## config.mk

```make
export PLATFORM = asap7
export DESIGN_NAME = difftest_commit_queue
export DESIGN_NICKNAME = d
export VERILOG_FILES = /design/src/rtl/difftest_pkg.sv /design/src/rtl/difftest_lane_compactor.sv /design/src/rtl/difftest_commit_queue.sv
export SDC_FILE = /design/constraint.sdc
export NUM_CORES = 2
export LEC_CHECK = 0
export ABC_AREA = 1
export ABC_CLOCK_PERIOD_IN_PS = 300
export BUFFER_PORTS_ARGS = -buffer_cell BUFx2_ASAP7_75t_R
export CORE_AREA = 1 1 45.3 45.5
export CORNER = BC
export CTS_CLUSTER_SIZE = 28
export DETAILED_ROUTE_END_ITERATION = 10
export DIE_AREA = 0 0 46.3 46.5
export PLACE_DENSITY = 0.83
export SYNTH_ARGS = -nofsm -noshare
export SYNTH_HDL_FRONTEND = slang
export SYNTH_SLANG_ARGS = --single-unit
```

## constraint.sdc

```tcl
# times in ps, capacitances in fF
create_clock -name clock -period 300 [get_ports clock]
set_input_delay 60 -clock clock [delete_from_list [all_inputs] [get_ports clock]]
set_output_delay 60 -clock clock [all_outputs]
set_load 5 [all_outputs]
```

## src/rtl/difftest_pkg.sv

```systemverilog
// Shared types and width helpers for the difftest commit path.
package difftest_pkg;

  // Default datapath width used by the packed layouts below.
  localparam int DIFFTEST_XLEN = 32;

  // One buffered commit entry. pc sits in the low bits, then inst, then skip.
  // The flat vectors inside the queue use the same ordering for any XLEN.
  typedef struct packed {
    logic                     skip;
    logic [DIFFTEST_XLEN-1:0] inst;
    logic [DIFFTEST_XLEN-1:0] pc;
  } difftest_entry_t;

  // Layout consumed by the downstream Difftest packing logic.
  typedef struct packed {
    logic                     valid;
    logic                     skip;
    logic [7:0]               coreid;
    logic [7:0]               index;
    logic [DIFFTEST_XLEN-1:0] inst;
    logic [63:0]              pc;
  } difftest_info_t;

  // Index width for a power-of-two storage array (never zero).
  function automatic int ptr_width(input int depth);
    return (depth > 1) ? $clog2(depth) : 1;
  endfunction

  // Width able to hold the values 0..n inclusive.
  function automatic int cnt_width(input int n);
    return $clog2(n + 1);
  endfunction

  // Flat entry width: pc + inst + skip.
  function automatic int entry_width(input int xlen);
    return 2 * xlen + 1;
  endfunction

endpackage

```

## src/rtl/difftest_lane_compactor.sv

```systemverilog
// Packs the committing lanes of one retire group into consecutive slots,
// lowest lane first, and reports how many slots were filled.
module difftest_lane_compactor
  import difftest_pkg::*;
#(
  parameter int NUM_IN = 2,
  parameter int XLEN   = 32
) (
  input  logic [NUM_IN*XLEN-1:0]                 lane_pc_i,
  input  logic [NUM_IN*XLEN-1:0]                 lane_inst_i,
  input  logic [NUM_IN-1:0]                      lane_skip_i,
  input  logic [NUM_IN-1:0]                      commit_i,
  output logic [NUM_IN*entry_width(XLEN)-1:0]    entries_o,
  output logic [cnt_width(NUM_IN)-1:0]           push_cnt_o
);

  localparam int EW     = entry_width(XLEN);
  localparam int PUSH_W = cnt_width(NUM_IN);

  // prefix[i] = number of committing lanes below lane i = its output slot.
  logic [PUSH_W-1:0] prefix [NUM_IN];

  // Prefix popcount across the commit mask.
  always_comb begin
    prefix[0] = '0;
    for (int i = 1; i < NUM_IN; i++) begin
      prefix[i] = prefix[i-1] + PUSH_W'(commit_i[i-1]);
    end
  end

  assign push_cnt_o = prefix[NUM_IN-1] + PUSH_W'(commit_i[NUM_IN-1]);

  // Scatter each committing lane into the slot given by its prefix count.
  always_comb begin
    entries_o = '0;
    for (int i = 0; i < NUM_IN; i++) begin
      if (commit_i[i]) begin
        entries_o[int'(prefix[i])*EW +: EW] = {lane_skip_i[i],
                                               lane_inst_i[i*XLEN +: XLEN],
                                               lane_pc_i[i*XLEN +: XLEN]};
      end
    end
  end

endmodule

```

## src/rtl/difftest_commit_queue.sv

```systemverilog
// Commit queue between the retire stage and the Difftest model: compacts
// committing lanes, buffers them in a circular FIFO and drains up to NUM_OUT
// per cycle. Also tracks overflow, retired count and a commit-hang watchdog.
module difftest_commit_queue
  import difftest_pkg::*;
#(
  parameter int NUM_IN      = 2,
  parameter int NUM_OUT     = 2,
  parameter int DEPTH       = 16,
  parameter int XLEN        = 32,
  parameter int HANG_CYCLES = 4096
) (
  input  logic                      clock,
  input  logic                      reset,
  input  logic [NUM_IN*XLEN-1:0]    in_pc,
  input  logic [NUM_IN*XLEN-1:0]    in_inst,
  input  logic [NUM_IN-1:0]         in_commit,
  input  logic [NUM_IN-1:0]         in_skip,
  output logic                      in_ready,
  output logic [NUM_OUT-1:0]        out_valid,
  output logic [NUM_OUT*XLEN-1:0]   out_pc,
  output logic [NUM_OUT*XLEN-1:0]   out_inst,
  output logic [NUM_OUT-1:0]        out_skip,
  input  logic                      out_ready,
  output logic                      overflow,
  output logic                      hang,
  output logic [63:0]               retired_cnt
);

  localparam int EW     = entry_width(XLEN);
  localparam int PTR_W  = ptr_width(DEPTH);
  localparam int CNT_W  = cnt_width(DEPTH);
  localparam int PUSH_W = cnt_width(NUM_IN);
  localparam int IDLE_W = cnt_width(HANG_CYCLES);

  logic [EW-1:0]          mem_q [DEPTH];
  logic [PTR_W-1:0]       rd_ptr_q, rd_ptr_d;
  logic [PTR_W-1:0]       wr_ptr_q, wr_ptr_d;
  logic [CNT_W-1:0]       count_q, count_d;
  logic [63:0]            retired_q, retired_d;
  logic [IDLE_W-1:0]      idle_q, idle_d;
  logic                   overflow_q, overflow_d;
  logic                   hang_q, hang_d;

  logic                   any_commit;
  logic [NUM_IN-1:0]      push_mask;
  logic [NUM_IN*EW-1:0]   push_entries;
  logic [PUSH_W-1:0]      push_cnt;
  logic [CNT_W-1:0]       pop_cnt;

  // Space check uses only the registered count so in_ready never sees out_ready.
  assign in_ready   = (int'(count_q) <= (DEPTH - NUM_IN));
  assign any_commit = |in_commit;
  assign push_mask  = in_commit & {NUM_IN{in_ready}};

  difftest_lane_compactor #(
    .NUM_IN (NUM_IN),
    .XLEN   (XLEN)
  ) u_compactor (
    .lane_pc_i   (in_pc),
    .lane_inst_i (in_inst),
    .lane_skip_i (in_skip),
    .commit_i    (push_mask),
    .entries_o   (push_entries),
    .push_cnt_o  (push_cnt)
  );

  // Number of entries the consumer takes this cycle.
  always_comb begin
    pop_cnt = '0;
    if (out_ready) begin
      pop_cnt = (count_q > CNT_W'(NUM_OUT)) ? CNT_W'(NUM_OUT) : count_q;
    end
  end

  // Next-state for pointers, occupancy, counters and sticky flags.
  always_comb begin
    count_d    = count_q + CNT_W'(push_cnt) - pop_cnt;
    wr_ptr_d   = wr_ptr_q + PTR_W'(push_cnt);
    rd_ptr_d   = rd_ptr_q + PTR_W'(pop_cnt);
    retired_d  = retired_q + 64'(push_cnt);
    overflow_d = overflow_q | (any_commit & ~in_ready);
    idle_d     = idle_q;
    if (any_commit) begin
      idle_d = '0;
    end else if (idle_q != IDLE_W'(HANG_CYCLES)) begin
      idle_d = idle_q + 1'b1;
    end
    hang_d = hang_q | (idle_d == IDLE_W'(HANG_CYCLES));
  end

  // Control state; async reset discards every buffered entry at once.
  always_ff @(posedge clock or negedge reset) begin
    if (!reset) begin
      rd_ptr_q   <= '0;
      wr_ptr_q   <= '0;
      count_q    <= '0;
      retired_q  <= '0;
      idle_q     <= '0;
      overflow_q <= 1'b0;
      hang_q     <= 1'b0;
    end else begin
      rd_ptr_q   <= rd_ptr_d;
      wr_ptr_q   <= wr_ptr_d;
      count_q    <= count_d;
      retired_q  <= retired_d;
      idle_q     <= idle_d;
      overflow_q <= overflow_d;
      hang_q     <= hang_d;
    end
  end

  // Entry storage: write the compacted slots starting at wr_ptr, wrapping.
  always_ff @(posedge clock) begin
    for (int j = 0; j < NUM_IN; j++) begin
      if (j < int'(push_cnt)) begin
        mem_q[wr_ptr_q + PTR_W'(j)] <= push_entries[j*EW +: EW];
      end
    end
  end

  // Output lane k shows the entry k places behind the read pointer.
  for (genvar gi = 0; gi < NUM_OUT; gi++) begin : g_out
    logic [PTR_W-1:0] rd_idx;
    logic [EW-1:0]    ent;
    assign rd_idx        = rd_ptr_q + PTR_W'(gi);
    assign out_valid[gi] = (count_q > CNT_W'(gi));
    assign ent           = out_valid[gi] ? mem_q[rd_idx] : '0;
    assign out_pc[gi*XLEN +: XLEN]   = ent[XLEN-1:0];
    assign out_inst[gi*XLEN +: XLEN] = ent[2*XLEN-1:XLEN];
    assign out_skip[gi]              = ent[2*XLEN];
  end

  assign overflow    = overflow_q;
  assign hang        = hang_q;
  assign retired_cnt = retired_q;

endmodule

```

## asap7_excerpts/config.mk

```make
# From asap7/config.mk (excerpt)
# A value set with ?= is a default, which the design's own settings replace.
export DONT_USE_CELLS          = *x1p*_ASAP7* *xp*_ASAP7*
export DONT_USE_CELLS          += SDF* ICG*
export IO_PLACER_H             ?= M4
export IO_PLACER_V             ?= M5
export PLACE_DENSITY ?= 0.60
export MIN_ROUTING_LAYER       ?= M2
export MIN_CLK_ROUTING_LAYER   ?= M4
export MAX_ROUTING_LAYER       ?= M7
```

## asap7_excerpts/tech.lef

```lef
# From asap7/lef/asap7_tech_1x_201209.lef (excerpt)
LAYER M1
  TYPE ROUTING ;
  DIRECTION VERTICAL ;
  PITCH 0.036 ;
  WIDTH 0.018 ;
END M1
LAYER M2
  TYPE ROUTING ;
  DIRECTION HORIZONTAL ;
  WIDTH 0.018 ;
  PITCH 0.045 0.036 ;
END M2
LAYER M3
  TYPE ROUTING ;
  DIRECTION VERTICAL ;
  PITCH 0.036 ;
  WIDTH 0.018 ;
END M3
LAYER M4
  TYPE ROUTING ;
  DIRECTION HORIZONTAL ;
  PITCH 0.048 ;
  WIDTH 0.024 ;
END M4
LAYER M5
  TYPE ROUTING ;
  DIRECTION VERTICAL ;
  PITCH 0.048 ;
  WIDTH 0.024 ;
END M5
LAYER M6
  TYPE ROUTING ;
  DIRECTION HORIZONTAL ;
  PITCH 0.064 ;
  WIDTH 0.032 ;
END M6
LAYER M7
  TYPE ROUTING ;
  DIRECTION VERTICAL ;
  PITCH 0.064 ;
  WIDTH 0.032 ;
  TYPE ROUTING ;
  DIRECTION VERTICAL ;
END M7
# From asap7/lef/asap7sc7p5t_28_R_1x_220121a.lef (excerpt)
SITE asap7sc7p5t
  CLASS CORE ;
  SIZE 0.054 BY 0.270 ;
END asap7sc7p5t
```

## asap7_excerpts/setRC.tcl

```tcl
# From asap7/setRC.tcl (excerpt)
# Resistance in kohm and capacitance in fF, per um of wire. Final timing uses extracted values instead.
set_layer_rc -layer M2 -resistance 4.62311E-02 -capacitance 1.84542E-01
set_layer_rc -layer M3 -resistance 3.63251E-02 -capacitance 1.53955E-01
set_layer_rc -layer M4 -resistance 2.03083E-02 -capacitance 1.89434E-01
set_layer_rc -layer M5 -resistance 1.93005E-02 -capacitance 1.71593E-01
set_layer_rc -layer M6 -resistance 1.18619E-02 -capacitance 1.76146E-01
set_layer_rc -layer M7 -resistance 1.25311E-02 -capacitance 1.47030E-01
set_wire_rc -signal -resistance 3.23151E-02 -capacitance 1.73323E-01
set_wire_rc -clock -resistance 5.13971E-02 -capacitance 1.44549E-01
```

## asap7_excerpts/cells.lib

```liberty
/* Parts of the Liberty data used for synthesis and timing (excerpt, values as in the source).
   Cells: for some kinds of gate, the type with the most total area after synthesis. Some cells of
   the worst setup path after layout are included. Delay tables are given for some arcs of that
   path. All files have the units and conditions of the first. Everything else is left out. */
/* asap7/lib/NLDM/asap7sc7p5t_AO_RVT_FF_nldm_211120.lib.gz */
library (asap7sc7p5t_AO_RVT_FF_nldm_211120) {
  delay_model : table_lookup;
  capacitive_load_unit (1,ff);
  leakage_power_unit : "1pW";
  time_unit : "1ps";
  voltage_unit : "1V";
  input_threshold_pct_fall : 50;
  input_threshold_pct_rise : 50;
  nom_temperature : 0;
  nom_voltage : 0.77;
  output_threshold_pct_fall : 50;
  output_threshold_pct_rise : 50;
  slew_lower_threshold_pct_fall : 10;
  slew_lower_threshold_pct_rise : 10;
  slew_upper_threshold_pct_fall : 90;
  slew_upper_threshold_pct_rise : 90;
  operating_conditions (PVT_0P77V_0C) {
    process : 1;
    temperature : 0;
    voltage : 0.77;
  }
  lu_table_template (delay_template_7x7_x1) {
    variable_1 : input_net_transition;
    variable_2 : total_output_net_capacitance;
  }
  cell (AO21x1_ASAP7_75t_R) {
    area : 0.08748;
    leakage_power () {
      value : 82.0151;
    }
    pin (Y) {
      direction : output;
      function : "(A1 * A2) + (B)";
      timing () {
        related_pin : "A1";
        timing_sense : positive_unate;
        timing_type : combinational;
        cell_fall (delay_template_7x7_x1) {
          index_1 ("5, 10, 20, 40, 80, 160, 320");
          index_2 ("0.72, 1.44, 2.88, 5.76, 11.52, 23.04, 46.08");
          values ( \
            "14.2571, 16.4411, 20.2241, 27.1479, 40.5492, 67.1766, 120.356", \
            "15.7496, 17.9323, 21.7202, 28.649, 42.0583, 68.6894, 121.87", \
            "18.6259, 20.8265, 24.6215, 31.5558, 44.9752, 71.6158, 124.8", \
            "22.8343, 25.0844, 28.9883, 36.0342, 49.4996, 76.1285, 129.303", \
            "28.8652, 31.261, 35.103, 42.2648, 55.7363, 82.5066, 135.692", \
            "37.7409, 40.306, 44.4185, 51.5643, 65.0574, 91.8543, 145.171", \
            "51.3679, 54.197, 58.655, 65.942, 79.5256, 106.239, 159.547" \
          );
        }
      }
    }
    pin (A1) {
      direction : input;
      capacitance : 0.620008;
    }
    pin (A2) {
      direction : input;
      capacitance : 0.634173;
    }
    pin (B) {
      direction : input;
      capacitance : 0.634463;
    }
  }
}
/* asap7/lib/NLDM/asap7sc7p5t_INVBUF_RVT_FF_nldm_220122.lib.gz */
library (asap7sc7p5t_INVBUF_RVT_FF_nldm_211120) {
  lu_table_template (delay_template_7x7_x1) {
    variable_1 : input_net_transition;
    variable_2 : total_output_net_capacitance;
  }
  cell (BUFx2_ASAP7_75t_R) {
    area : 0.0729;
    leakage_power () {
      value : 86.9786;
    }
    pin (Y) {
      direction : output;
      function : "A";
    }
    pin (A) {
      direction : input;
      capacitance : 0.577042;
    }
  }
  cell (BUFx6f_ASAP7_75t_R) {
    area : 0.1458;
    pin (Y) {
      direction : output;
      function : "A";
      timing () {
        related_pin : "A";
        timing_sense : positive_unate;
        timing_type : combinational;
        cell_fall (delay_template_7x7_x1) {
          index_1 ("5, 10, 20, 40, 80, 160, 320");
          index_2 ("2.88, 5.76, 11.52, 23.04, 46.08, 92.16, 184.32");
          values ( \
            "11.6621, 13.293, 16.0337, 20.8956, 30.1405, 48.369, 84.7359", \
            "13.3651, 14.9841, 17.745, 22.5971, 31.841, 50.0699, 86.4332", \
            "16.4406, 18.0847, 20.795, 25.6444, 34.9128, 53.1437, 89.5148", \
            "20.8547, 22.59, 25.426, 30.38, 39.6808, 57.9089, 94.2168", \
            "27.0463, 28.9333, 31.9833, 37.1106, 46.4456, 64.7215, 101.006", \
            "35.7222, 37.8226, 41.1084, 46.4533, 55.8543, 74.0139, 110.301", \
            "48.2373, 50.5824, 54.2681, 60.1279, 69.7688, 87.9994, 124.265" \
          );
        }
      }
    }
    pin (A) {
      direction : input;
      capacitance : 1.33316;
    }
  }
}
/* asap7/lib/NLDM/asap7sc7p5t_OA_RVT_FF_nldm_211120.lib.gz */
library (asap7sc7p5t_OA_RVT_FF_nldm_211120) {
  cell (OAI21x1_ASAP7_75t_R) {
    area : 0.11664;
    leakage_power () {
      value : 91.5746;
    }
    pin (Y) {
      direction : output;
      function : "(!A1 * !A2) + (!B)";
    }
    pin (A1) {
      direction : input;
      capacitance : 1.23921;
    }
    pin (A2) {
      direction : input;
      capacitance : 1.07892;
    }
    pin (B) {
      direction : input;
      capacitance : 1.37889;
    }
  }
}
/* asap7/lib/NLDM/asap7sc7p5t_SIMPLE_RVT_FF_nldm_211120.lib.gz */
library (asap7sc7p5t_SIMPLE_RVT_FF_nldm_250407) {
  cell (NAND2x1_ASAP7_75t_R) {
    area : 0.08748;
    cell_leakage_power : 73.0228;
    leakage_power () {
      value : 73.0228;
    }
    pin (Y) {
      direction : output;
      function : "(!A) + (!B)";
    }
    pin (A) {
      direction : input;
      capacitance : 1.07898;
    }
    pin (B) {
      direction : input;
      capacitance : 1.08055;
    }
  }
}
/* asap7/lib/NLDM/asap7sc7p5t_SEQ_RVT_FF_nldm_220123.lib */
library (asap7sc7p5t_SEQ_RVT_FF_nldm_220123) {
  cell (DFFHQNx1_ASAP7_75t_R) {
    area : 0.2916;
    leakage_power () {
      value : 150.698;
    }
    pin (QN) {
      direction : output;
      function : "IQN";
    }
    pin (CLK) {
      direction : input;
      capacitance : 0.52201;
    }
    pin (D) {
      direction : input;
      capacitance : 0.62135;
    }
    ff (IQN,IQNN) {
      clocked_on : "CLK";
      next_state : "!D";
    }
  }
}
```

=== The excerpt's cells in the synthesized netlist ===
{| class="wikitable"
|+ Cells by type
! cell type !! number !! area (µm²)
|-
| DFFHQNx1 || 1040 || 303.264
|-
| AO21x1 || 1991 || 174.173
|-
| NAND2x1 || 830 || 72.608
|-
| BUFx2 || 939 || 68.453
|-
| OAI21x1 || 576 || 67.185
|-
| BUFx6f || 2 || 0.292
|-
| types not in the excerpt (38) || 3912 || 426.392
|-
| total || 9290 || 1112.367
|}

=== Worst setup path after layout, arc by arc ===
With extracted wires. A load is pins plus wire; the timer also models wire resistance, so a delay can differ from the table's value at that load.

* Path kind: register -> output
* Clock arrival at the launching flip-flop: 82.6 ps

{| class="wikitable"
|+ Arcs
! cell type !! arc !! edges !! input wire delay (ps) !! input transition (ps) !! output load (fF) !! arc delay (ps)
|-
| DFFASRHQNx1 || CLK->QN || rise->fall || 0.0 || 14.3 || 5.11 || 56.8
|-
| BUFx6f || A->Y || fall->fall || 0.2 || 39.2 || 11.46 || 23.7
|-
| BUFx12f || A->Y || fall->fall || 0.8 || 15.7 || 50.52 || 17.3
|-
| OR2x2 || A->Y || fall->fall || 30.7 || 100.8 || 0.82 || 29.1
|-
| AO21x1 || A1->Y || fall->fall || 0.1 || 8.5 || 0.51 || 14.7
|-
| OA211x2 || B->Y || fall->fall || 0.0 || 7.1 || 0.78 || 24.9
|-
| AO21x1 || A1->Y || fall->fall || 0.1 || 9.4 || 0.89 || 16.1
|-
| AO21x1 || B->Y || fall->fall || 0.1 || 8.2 || 1.16 || 17.0
|-
| AOI21x1 || A2->Y || fall->rise || 0.1 || 9.7 || 2.63 || 13.4
|-
| BUFx3 || A->Y || rise->rise || 1.0 || 43.0 || 5.19 || 23.6
|}

* Arrival: 352.7 ps
* Required time: 240.0 ps
* Path slack: -112.7 ps

==> flow_summary.yaml <==
setup_path:
  reg2reg_depth: 9
  crit_path_end_kind: "primary output"
  critical-path-top-delay-family: "compound AO/OA/AOI/OAI gates"
  crit_top_cell: "AO21x1"
  worstSetupPathType: "reg -> out"
  cp_slowest_stage_delay_ps: 57
  r2r_start: "count_q[2]"
  crit_slowest_cell: "DFFASRHQNx1"
  arrival_ps: 353
  required_ps: 240
  crit_cells: 9
  endpoint: "out_pc[48]"
  r2r-end: "mem_q[11][51]"
  crit_start: "rd_ptr_q[0]"
  critPathLaunchType: "flop"
  path_max_fanout: 49
  ff2ff_setup_slack_ps: -107
  path_cells: "BUFx6f -> BUFx12f -> OR2x2 -> AO21x1 -> OA211x2 -> AO21x1 -> AO21x1 -> AOI21x1 -> BUFx3"
  crit_buf_inv: 3
synth:
  yosys_warnings: 1
  netlist_area_um2: 1110
  ys.flop_type: "DFFHQNx1"
  synth-seq-cells: 1132
  ys_seq_area_share_pct: 30.4
  syn_inst: 9290
  synthArstFlopShare_pct: 8.13
  synth.avg_cell_area_um2: 0.120
  yosysUniqueCellTypes: 44
floorplan:
  dieArea_um2: 2150
  core-area_um2: 1960
  rows: 164
  pin_count: 334
  floorplan.initialDensity_pct: 56.8
  die_w_um: 46.3
  die_y_um: 46.5
timing:
  post-route-min-period_ps: 413
  tns_ps: -19870
  fin_skew_ps: 9.67
  rsz0062_at_grt: "yes"
  tightest_slew_ps: 294
  report.final.slew_viol_count: 0
  whs_ps: 10.2
  max_freq_mhz: 2420
  slew_headroom_pct: 8.24
  period_share_pct: 138
  finalHoldViolCount: 0
  setup_slack_ps: -113
  setup_violations: 528
detailed_routing:
  post-route-drc-count: 0
  firstDrtPassIters: 6
  drt_iter0_drc: 3015
  drt_wl_total_um: 40200
  drt-wirelength-per-cell_um: 3.95
  antenna_left: 0
  viasPerCell: 9.95
  num_vias: 101319
grt:
  grt_max_degree: 107
  grt_first_pass_wirelength_um: 54900
  grt-ovfl-total: 0
  grt_util_all_layers_pct: 20.9
  grt_pass1_vias: 87162
clock_tree:
  htree_num_levels: 2
  clock-root-buffer: "BUFx16f"
  clk_latency_ps: 83
  cts_made_buffers: 60
  clk_pin_slew_ps: 20
  cts_tree: "done"
  cts_buffer_depth: 3
  cts_sinks: 1132
final_layout:
  drive_above_1_share_pct: 25.1
  syn2layout_area_growth_pct: 11.7
  final_common_cell: "AO21x1"
  final_nets: 9856
  diodes: 0
  mostFrequentLayoutCells: "AO21x1, DFFHQNx1, NAND2x1, INVx1, OAI21x1"
hold_path:
  hold_class: "in -> reg"
run:
  drv_cap: 0
power_and_ir_drop:
  p_leak_nw: 827
  irDropWorstVdd_v: 0.0151
  powerDensity_nw_per_um2: 37900
run_status:
  outcome: "complete, but fails checks"
  violations: "negative setup slack"
place:
  port_buffers: 333
  dpl.hpwl_um: 25600
  place_congestion: 0.649
## through the flow
| stage | utilization, % | std cells | power, W | setup slack [ps] | instance area, um2 |
|---|---|---|---|---|---|
| 2_1_floorplan | - | 9381 | 0.0331 | -4.90 | 1120 |
| 6_report | 63.4 | 10180 | 0.0471 | -113 | 1240 |
| 4_1_cts | 62.5 | 10107 | 0.0452 | -110 | 1220 |
| 3_3_place_gp | 60.0 | 9926 | 0.0386 | -18.7 | 1180 |
| 3_5_place_dp | 60.0 | 9926 | 0.0389 | -19.7 | 1180 |
| 5_1_grt | 63.4 | 10180 | 0.0478 | -122 | 1240 |
## layout make-up
class | instances | area [um2]
clock inverter | 27 | 2.95
tie | 92 | 4.02
clock buffer | 86 | 31.6
sequential | 1132 | 338
tap | 411 | 12.0
timing repair buffer | 1255 | 148
inverter | 732 | 32.8
timing repair inverter | 4 | 0.335
multi-input combinational | 6441 | 672
fill | 8941 | 716
## layer usage
metal | vias to the layer above | track usage, % | wire length [um]
M1 | 33167 | - | -
M2 | 52654 | 43.0 | 9870
M3 | 13106 | 41.6 | 18500
M4 | 2213 | 10.7 | 9290
M5 | 155 | 6.95 | 2310
M6 | 24 | 0.243 | 146
M7 | - | 0.246 | 45
## timing repair
| item | in CTS | in global routing |
|---|---|---|
| hold buffers | 46 | 0 |
| hold endpoints to repair | 156 | 0 |
| endpoints found under the setup margin | 344 | 733 |
| cloned | 4 | 35 |
| setup buffers | 18 | 38 |
| pin swaps | 5 | 37 |
| gates resized for setup | 234 | 243 |
## power breakdown
part | leakage [nW] | internal [W] | switching, W
logic | 624 | 0.0143 | 0.0148
registers | 168 | 0.0101 | 0.00239
clock network | 34.6 | 0.00323 | 0.00230
## flip-flops by register name, indices dropped and copies added, names as in the netlist
register,flops
mem_q,1040
rd_ptr_q,4
overflow,1
count_q,5
retired_cnt,64
wr_ptr_q,4
hang,1
idle_q,13
## Yosys cell counts, drive strengths merged, types with 119 or more instances
| cell | n | area share, % |
|---|---|---|
| BUF | 984 | 6.5 |
| OAI21 | 576 | 6.0 |
| AOI21 | 119 | 1.2 |
| OAI22 | 225 | 2.9 |
| AOI22 | 385 | 5.0 |
| DFFHQN | 1040 | 27 |
| OA211 | 148 | 1.6 |
| AND2 | 270 | 2.1 |
| INV | 732 | 2.9 |
| AO221 | 273 | 3.6 |
| NOR2 | 590 | 4.6 |
| AO21 | 1991 | 16 |
| AO22 | 159 | 1.9 |
| NAND2 | 834 | 6.6 |
| OA21 | 391 | 3.6 |
## worst register-to-register path, delay by kind of cell, from the launching register on
family          cells  stage delay [ps]
compound gates      3               57
simple gates        4              112
buf+inv             2              174
flops               1               49
## worst min path at each step
stage,start,end,slack (ps),depth (start not counted)
global route,in_inst[54],mem_q[8][54],5,3
CTS,in_inst[55],mem_q[8][55],0.2,4
floorplan,mem_q[11][58],mem_q[11][58],35,1
global placement,mem_q[3][49],mem_q[3][49],35,1
detailed placement,mem_q[3][16],mem_q[3][16],35,1
finish,in_inst[44],mem_q[13][44],10,3
## cells by family (layout without fill, tap and decap cells)
kind of cell / after synthesis / after routing / share of synthesized area [%]
compound gates: 4328 / 4328 / 42.6
other cells: 1 / 92 / 0.00393
flops: 1132 / 1132 / 30.4
fa+ha+maj: 3 / 3 / 0.0551
xor+xnor: 74 / 74 / 1.07
buf+inv: 1716 / 2104 / 9.43
simple gates: 2036 / 2036 / 16.5
No activity file was read; power rests on OpenSTA's default activity.
